$ cat src/rtl/mips_pkg.sv
// mips_pkg: opcodes, funct codes, instruction field positions and the ALU.
package mips_pkg;
  localparam logic [5:0] OP_RTYPE = 6'h00;
  localparam logic [5:0] OP_J     = 6'h02;
  localparam logic [5:0] OP_BEQ   = 6'h04;
  localparam logic [5:0] OP_BNE   = 6'h05;
  localparam logic [5:0] OP_ADDI  = 6'h08;
  localparam logic [5:0] OP_ADDIU = 6'h09;
  localparam logic [5:0] OP_SLTI  = 6'h0A;
  localparam logic [5:0] OP_ANDI  = 6'h0C;
  localparam logic [5:0] OP_ORI   = 6'h0D;
  localparam logic [5:0] OP_LUI   = 6'h0F;
  localparam logic [5:0] OP_LW    = 6'h23;
  localparam logic [5:0] OP_SW    = 6'h2B;
  localparam logic [5:0] F_SLL  = 6'h00;
  localparam logic [5:0] F_ADD  = 6'h20;
  localparam logic [5:0] F_ADDU = 6'h21;
  localparam logic [5:0] F_SUB  = 6'h22;
  localparam logic [5:0] F_SUBU = 6'h23;
  localparam logic [5:0] F_AND  = 6'h24;
  localparam logic [5:0] F_OR   = 6'h25;
  localparam logic [5:0] F_SLT  = 6'h2A;
  localparam logic [5:0] F_SLTU = 6'h2B;
  localparam int OP_MSB = 31, OP_LSB = 26;
  localparam int RS_MSB = 25, RS_LSB = 21;
  localparam int RT_MSB = 20, RT_LSB = 16;
  localparam int RD_MSB = 15, RD_LSB = 11;
  localparam int SH_MSB = 10, SH_LSB = 6;
  localparam int FN_MSB = 5,  FN_LSB = 0;
  typedef enum logic [2:0] {ADD, SUB, AND, OR, SLT, SLTU, SLL, LUI} alu_op_t;
  function automatic logic [31:0] alu(input alu_op_t op, input logic [31:0] a, input logic [31:0] b,
                                      input logic [4:0] sh);
    case (op)
      ADD:     return a + b;
      SUB:     return a - b;
      AND:     return a & b;
      OR:      return a | b;
      SLT:     return {31'b0, $signed(a) < $signed(b)};
      SLTU:    return {31'b0, a < b};
      SLL:     return b << sh;
      default: return {b[15:0], 16'h0};
    endcase
  endfunction
endpackage

$ cat src/rtl/mips_exec_unit_if.sv
// mips_exec_unit_if: link between the unified memory block (master) and the execute unit (slave).
interface mips_exec_unit_if;
  logic        E;
  logic [31:0] I;
  logic [31:0] PC;
  logic [31:0] mem_rdata;
  logic [31:0] next_pc;
  logic [29:0] addr_in;
  logic [31:0] data_in;
  logic        S;
  modport master(output E, I, PC, mem_rdata, input next_pc, addr_in, data_in, S);
  modport slave(input E, I, PC, mem_rdata, output next_pc, addr_in, data_in, S);
endinterface

$ cat src/rtl/mips_regfile.sv
// mips_regfile: 32x32 register file, two async reads, one sync write, r0 fixed at zero.
module mips_regfile #(
  parameter int MIRROR = 5
) (
  input  logic        clk,
  input  logic        rst,
  input  logic [4:0]  i_ra1,
  input  logic [4:0]  i_ra2,
  output logic [31:0] o_rd1,
  output logic [31:0] o_rd2,
  input  logic        i_we,
  input  logic [4:0]  i_wa,
  input  logic [31:0] i_wd,
  output logic [31:0] o_mirror
);
  logic [31:0] r_mem [32];
  always_ff @(posedge clk) begin
    if (rst) for (int i = 0; i < 32; i++) r_mem[i] <= '0;
    else if (i_we && i_wa != 5'd0) r_mem[i_wa] <= i_wd;
  end
  assign o_rd1    = r_mem[i_ra1];
  assign o_rd2    = r_mem[i_ra2];
  assign o_mirror = r_mem[5'(MIRROR)];
endmodule

$ cat src/rtl/mips_exec_unit.sv
// mips_exec_unit: execute/writeback stage with regfile, ALU, branch resolution; EXEC_OVF_TRAP_EN adds overflow trap.
module mips_exec_unit import mips_pkg::*; #(
  parameter int OUT_REG = 5,
  parameter int CNT_W   = 32
) (
  input  logic             clk,
  input  logic             rst,
  mips_exec_unit_if.slave  mem,
  output logic [31:0]      out_reg,
  output logic             illegal,
  output logic [CNT_W-1:0] instret
`ifdef EXEC_OVF_TRAP_EN
  ,
  output logic             ovf
`endif
);
  logic [31:0] r_ir;
  logic r_illegal;
  logic [CNT_W-1:0] r_instret;
  logic [31:0] w_src, w_a, w_rt, w_b, w_simm, w_zimm, w_res, w_wd, w_pc4;
  logic [5:0] w_opc, w_fn;
  logic [4:0] w_wa;
  alu_op_t w_op;
  logic w_we, w_legal, w_taken, w_commit;
  // Fetch resolves branches from I; execute works only from IR, so the regfile reads follow the phase.
  assign w_src  = mem.E ? r_ir : mem.I;
  assign w_opc  = w_src[OP_MSB:OP_LSB];
  assign w_fn   = w_src[FN_MSB:FN_LSB];
  assign w_simm = {{16{w_src[15]}}, w_src[15:0]};
  assign w_zimm = {16'h0, w_src[15:0]};
  mips_regfile #(.MIRROR(OUT_REG)) u_rf (
    .clk(clk), .rst(rst),
    .i_ra1(w_src[RS_MSB:RS_LSB]), .i_ra2(w_src[RT_MSB:RT_LSB]),
    .o_rd1(w_a), .o_rd2(w_rt),
    .i_we(w_commit), .i_wa(w_wa), .i_wd(w_wd),
    .o_mirror(out_reg)
  );
  assign w_pc4   = mem.PC + 32'd4;
  assign w_taken = (w_opc == OP_BEQ && w_a == w_rt) || (w_opc == OP_BNE && w_a != w_rt);
  assign mem.next_pc = w_opc == OP_J ? {w_pc4[31:28], w_src[25:0], 2'b00} :
                       w_taken ? w_pc4 + {w_simm[29:0], 2'b00} : w_pc4;
  always_comb begin
    w_op = ADD;
    w_b = w_simm;
    w_we = 1'b1;
    w_legal = 1'b1;
    w_wa = w_src[RT_MSB:RT_LSB];
    case (w_opc)
      OP_RTYPE: begin
        w_b = w_rt;
        w_wa = w_src[RD_MSB:RD_LSB];
        case (w_fn)
          F_ADD, F_ADDU: w_op = ADD;
          F_SUB, F_SUBU: w_op = SUB;
          F_AND:         w_op = AND;
          F_OR:          w_op = OR;
          F_SLT:         w_op = SLT;
          F_SLTU:        w_op = SLTU;
          F_SLL:         w_op = SLL;
          default: begin
            w_we = 1'b0;
            w_legal = 1'b0;
          end
        endcase
      end
      OP_ADDI, OP_ADDIU, OP_LW: w_op = ADD;
      OP_ANDI: begin
        w_op = AND;
        w_b = w_zimm;
      end
      OP_ORI: begin
        w_op = OR;
        w_b = w_zimm;
      end
      OP_LUI:  w_op = LUI;
      OP_SLTI: w_op = SLT;
      OP_SW, OP_BEQ, OP_BNE, OP_J: w_we = 1'b0;
      default: begin
        w_we = 1'b0;
        w_legal = 1'b0;
      end
    endcase
  end
  assign w_res       = alu(w_op, w_a, w_b, w_src[SH_MSB:SH_LSB]);
  assign w_wd        = w_opc == OP_LW ? mem.mem_rdata : w_res;
  assign mem.addr_in = 30'((w_a + w_simm) >> 2);
  assign mem.data_in = w_rt;
  assign mem.S       = mem.E & (w_opc == OP_SW) & ~rst;
`ifdef EXEC_OVF_TRAP_EN
  logic r_ovf, w_chk_ovf, w_ovf;
  assign w_chk_ovf = w_opc == OP_ADDI || (w_opc == OP_RTYPE && (w_fn == F_ADD || w_fn == F_SUB));
  assign w_ovf = w_chk_ovf & (w_op == SUB ? w_a[31] != w_b[31] : w_a[31] == w_b[31]) & (w_res[31] != w_a[31]);
  assign w_commit = mem.E & w_we & ~w_ovf;
  assign ovf = r_ovf;
  always_ff @(posedge clk) begin
    if (rst) r_ovf <= 1'b0;
    else if (mem.E && w_ovf) r_ovf <= 1'b1;
  end
`else
  assign w_commit = mem.E & w_we;
`endif
  always_ff @(posedge clk) begin
    if (rst) begin
      r_ir <= '0;
      r_illegal <= 1'b0;
      r_instret <= '0;
    end else if (!mem.E) r_ir <= mem.I;
    else begin
      r_instret <= r_instret + CNT_W'(1);
      r_illegal <= r_illegal | ~w_legal;
    end
  end
  assign illegal = r_illegal;
  assign instret = r_instret;
endmodule

$ cat src/flat_wrapper.sv
// flat-port wrapper written by rule: the top's interface ports become plain ports
module mips_exec_unit_flat import mips_pkg::*;
#(
  parameter int OUT_REG = 5,
  parameter int CNT_W   = 32
)
  (clk, rst, out_reg, illegal, instret, mem_E, mem_I, mem_PC, mem_mem_rdata, mem_next_pc, mem_addr_in, mem_data_in, mem_S);
  mips_exec_unit_if mem_i ();
  input  logic clk;
  input  logic rst;
  output logic [31:0] out_reg;
  output logic illegal;
  output logic [CNT_W-1:0] instret;
  input wire logic [$bits(mem_i.E)-1:0] mem_E;
  input wire logic [$bits(mem_i.I)-1:0] mem_I;
  input wire logic [$bits(mem_i.PC)-1:0] mem_PC;
  input wire logic [$bits(mem_i.mem_rdata)-1:0] mem_mem_rdata;
  output wire logic [$bits(mem_i.next_pc)-1:0] mem_next_pc;
  output wire logic [$bits(mem_i.addr_in)-1:0] mem_addr_in;
  output wire logic [$bits(mem_i.data_in)-1:0] mem_data_in;
  output wire logic [$bits(mem_i.S)-1:0] mem_S;
  assign mem_i.E = mem_E;
  assign mem_i.I = mem_I;
  assign mem_i.PC = mem_PC;
  assign mem_i.mem_rdata = mem_mem_rdata;
  assign mem_next_pc = mem_i.next_pc;
  assign mem_addr_in = mem_i.addr_in;
  assign mem_data_in = mem_i.data_in;
  assign mem_S = mem_i.S;
  mips_exec_unit #(.OUT_REG(OUT_REG), .CNT_W(CNT_W)) u_core (.clk(clk), .rst(rst), .mem(mem_i), .out_reg(out_reg), .illegal(illegal), .instret(instret));
endmodule
$ cat config.mk
export PLATFORM = ihp-sg13g2
export DESIGN_NAME = mips_exec_unit_flat
export DESIGN_NICKNAME = d
export VERILOG_FILES = /design/src/rtl/mips_pkg.sv /design/src/rtl/mips_exec_unit_if.sv /design/src/rtl/mips_regfile.sv /design/src/rtl/mips_exec_unit.sv /design/src/flat_wrapper.sv
export SDC_FILE = /design/constraint.sdc
export NUM_CORES = 2
export LEC_CHECK = 0
export ABC_AREA = 1
export BUFFER_PORTS_ARGS = -buffer_cell sg13g2_buf_4
export CAP_MARGIN = 20
export CORE_MARGIN = 24
export CORE_UTILIZATION = 45
export DETAILED_ROUTE_END_ITERATION = 16
export PLACE_DENSITY = 0.74
export SLEW_MARGIN = 20
export SYNTH_ARGS = -nofsm -noshare
export SYNTH_HDL_FRONTEND = slang
export SYNTH_SLANG_ARGS = --single-unit
$ cat constraint.sdc
create_clock -name clk -period 8.8 [get_ports clk]
set_input_delay 2.2 -clock clk [delete_from_list [all_inputs] [get_ports clk]]
set_output_delay 2.2 -clock clk [all_outputs]
set_load 0.02 [all_outputs]
==> qor.csv <==
metric;value;unit
drtAntennaViolNets;0;
firstDrtPassIters;5;
gp_congestion;0.645;
finClkSkew;0.0347;ns
status;finished with violations;
crit_path_max_incr_delay;0.42;ns
synth-seq-area-share;38.5;%
htreeDepth;5;
cts.clk_slew.worst_paths;0.02;ns
hold_class;flip-flop to flip-flop;
io_buffers;258;
fin_cells;11596;
crit_family;simple AND/OR/NAND/NOR gates;
cts_buffer_depth;4;
cap_violations;0;
fin_area;148000;um2
required;6.60;ns
worst_pin_slew;1.38;ns
dp_hpwl;371000;um
vias_per_cell;7.06;
detail_route.wl_per_cell;40.0;um
critPathBufInv;11;
antenna_found_initial;1;
synth_cells;9813;
min_period;8.63;ns
numClockSinks;1057;
grt_pass1_wl;642000;um
avgSynthCellArea;13.7;um2
cts_tree;done;
slew_violations;0;
tapCellCount;0;
cts_hold_buf;0;
crit_path_top_delay_cell;nor3_1;
arrival;6.43;ns
fillers;17672;
cp-start-kind;primary input;
die_w;595;um
initial_utilization;45.2;%
vias;81888;
grt-ovfl-total;0;
p_per_area;95.0;nW/um2
ys_types;42;
insertion_delay;0.46;ns
ios;259;
ys_ff_latch;1057;
nNetsFinal;11689;
drc;0;
clock_tree.root_cell;buf_16;
dieHeight;595;um
place_inst;11399;
period_share;98.1;%
relSlewSlack;45.1;%
core-area;298000;um2
synth_flop_cell;dfrbpq_1;
fmax;116;MHz
rows;144;
cts_inserted_buffers;182;
hold_slack;0.289;ns
dieArea;354000;um2
final-setup-viol-count;0;
hold_viol_final;0;
drive_gt1_share;8.84;%
critPathMaxFanout;8;
grt_max_degree;17;
placed_area;139000;um2
area.growth.synth_to_final;10.0;%
violations;fanout limit;
drv_fanout;2;
power;14.1;mW
dr.first_iter.drc_count;10723;
worstSetupPathType;primary input to primary output;
yosys_warnings;1;
power.static_leakage;10000;nW
synth_area;135000;um2
routed_wl;464000;um
grt_pass1_vias;74665;
track_usage;16.2;%
peakVddDrop;3820;uV
crit_path_end_kind;primary output;
==> path summary, 6_finish.rpt <==
kind	start	cells after the start	slack, ns	end
worst max register to register	u_core.r_ir[17]	51	2.97	u_core.u_rf.r_mem[31][27]
worst min register to register	u_core.u_rf.r_mem[21][28]	2	0.29	u_core.u_rf.r_mem[21][28]
worst min-delay path	u_core.u_rf.r_mem[21][28]	2	0.29	u_core.u_rf.r_mem[21][28]
worst max-delay path	mem_E	28	0.17	mem_next_pc[9]
==> per-stage QoR <==
step / setup slack (ns) / TNS, ns / utilization, %
after floorplan: 0.841 / 0 / -
final: 0.168 / 0 / 49.8
after global routing: -0.0127 / -0.0127 / 49.8
after detailed placement: 0.0701 / 0 / 46.8
after CTS: 0.0438 / 0 / 49.7
after global placement: 0.142 / 0 / 46.8
==> cells in the mapped netlist (4+ instances only) <==
library cell | count | area share (%)
a21o_1 | 47 | 0.44
a21o_2 | 5 | 0.054
a21oi_1 | 829 | 5.6
a21oi_2 | 12 | 0.13
a221oi_1 | 128 | 1.4
a22oi_1 | 160 | 1.3
and2_1 | 37 | 0.25
and3_1 | 7 | 0.066
buf_1 | 325 | 1.8
buf_16 | 81 | 2.7
buf_2 | 114 | 0.77
buf_4 | 140 | 1.5
buf_8 | 286 | 5.0
dfrbpq_1 | 1057 | 38
dlygate4sd2_1 | 31 | 0.33
inv_1 | 687 | 2.8
inv_2 | 68 | 0.37
inv_4 | 14 | 0.11
mux2_1 | 13 | 0.18
nand2_1 | 1828 | 9.9
nand2_2 | 217 | 1.8
nand2b_1 | 185 | 1.2
nand2b_2 | 11 | 0.12
nand3_1 | 685 | 4.6
nand3b_1 | 25 | 0.24
nand4_1 | 36 | 0.29
nor2_1 | 594 | 3.2
nor2_2 | 55 | 0.44
nor2b_1 | 34 | 0.23
nor3_1 | 119 | 0.80
nor3_2 | 4 | 0.049
nor4_1 | 30 | 0.24
o21ai_1 | 1813 | 12
xnor2_1 | 96 | 1.0
xor2_1 | 24 | 0.26
==> flip-flops by register name, indices dropped and copies added (netlist names) <==
| signal | cells |
|---|---|
| u_core.illegal | 1 |
| u_core.instret | 32 |
| u_core.r_ir | 32 |
| u_core.u_rf.r_mem | 992 |
==> placed cells by master (no fill, tap or decap), drive strengths merged, types with 36 or more instances in the layout <==
master,n
a21o,52
a21oi,841
a221oi,128
a22oi,160
and2,40
buf,1702
dfrbpq,1057
inv,776
nand2,2045
nand2b,196
nand3,685
nand4,36
nor2,649
nor2b,36
nor3,123
o21ai,1813
tiehi,1057
xnor2,96
==> report_power, final <==
part | switching [mW] | internal (mW)
registers | 0.00859 | 6.53
clock network | 1.63 | 3.11
logic | 2.07 | 0.712
total | 3.71 | 10.4
==> worst register-to-register path: cells and delay by family, from the launching register on <==
| kind | cells | stage delay [ns] |
|---|---|---|
| AOI/OAI and AO/OA | 7 | 1.13 |
| and+or+nand+nor | 36 | 2.64 |
| buffers and inverters | 8 | 1.77 |
| DFF | 1 | 0.17 |
==> layer usage <==
metal	GRT usage [%]	vias up	wire length (um)
Metal5	0.651	-	9650
Metal4	3.96	721	69600
Metal3	26.6	7613	205000
Metal2	34.7	37631	180000
Metal1	-	35923	-
==> cell type report <==
class                      instances  area (um2)  share of cell area, %
clock buffer                     188        8530                   5.76
sequential                      1057       51800                   35.0
inverter                         775        4550                   3.08
tie                             1057        7670                   5.18
clock inverter                     1        5.44                0.00368
antenna                            1        5.44                0.00368
multi-input combinational       7003       62000                   41.9
timing repair buffer            1514       13500                   9.14
==> cell families (layout without fill, tap and decap cells) <==
logic type / Yosys count / after routing / synth area share [%]
AND/OR/NAND/NOR: 3876 / 3876 / 23.5
buffers and inverters: 1752 / 2478 / 15.5
other: 1 / 1058 / 0.00539
flip-flops: 1057 / 1057 / 38.5
XOR/XNOR: 120 / 120 / 1.29
multiplexers: 13 / 13 / 0.175
AO/OA/AOI/OAI: 2994 / 2994 / 21.1
==> what timing repair did <==
action                                  in CTS  in global routing
setup buffers                                0                  7
gates resized for setup                      0                 68
endpoints found under the setup margin       0                 38
(Power assumes the default switching activity.)
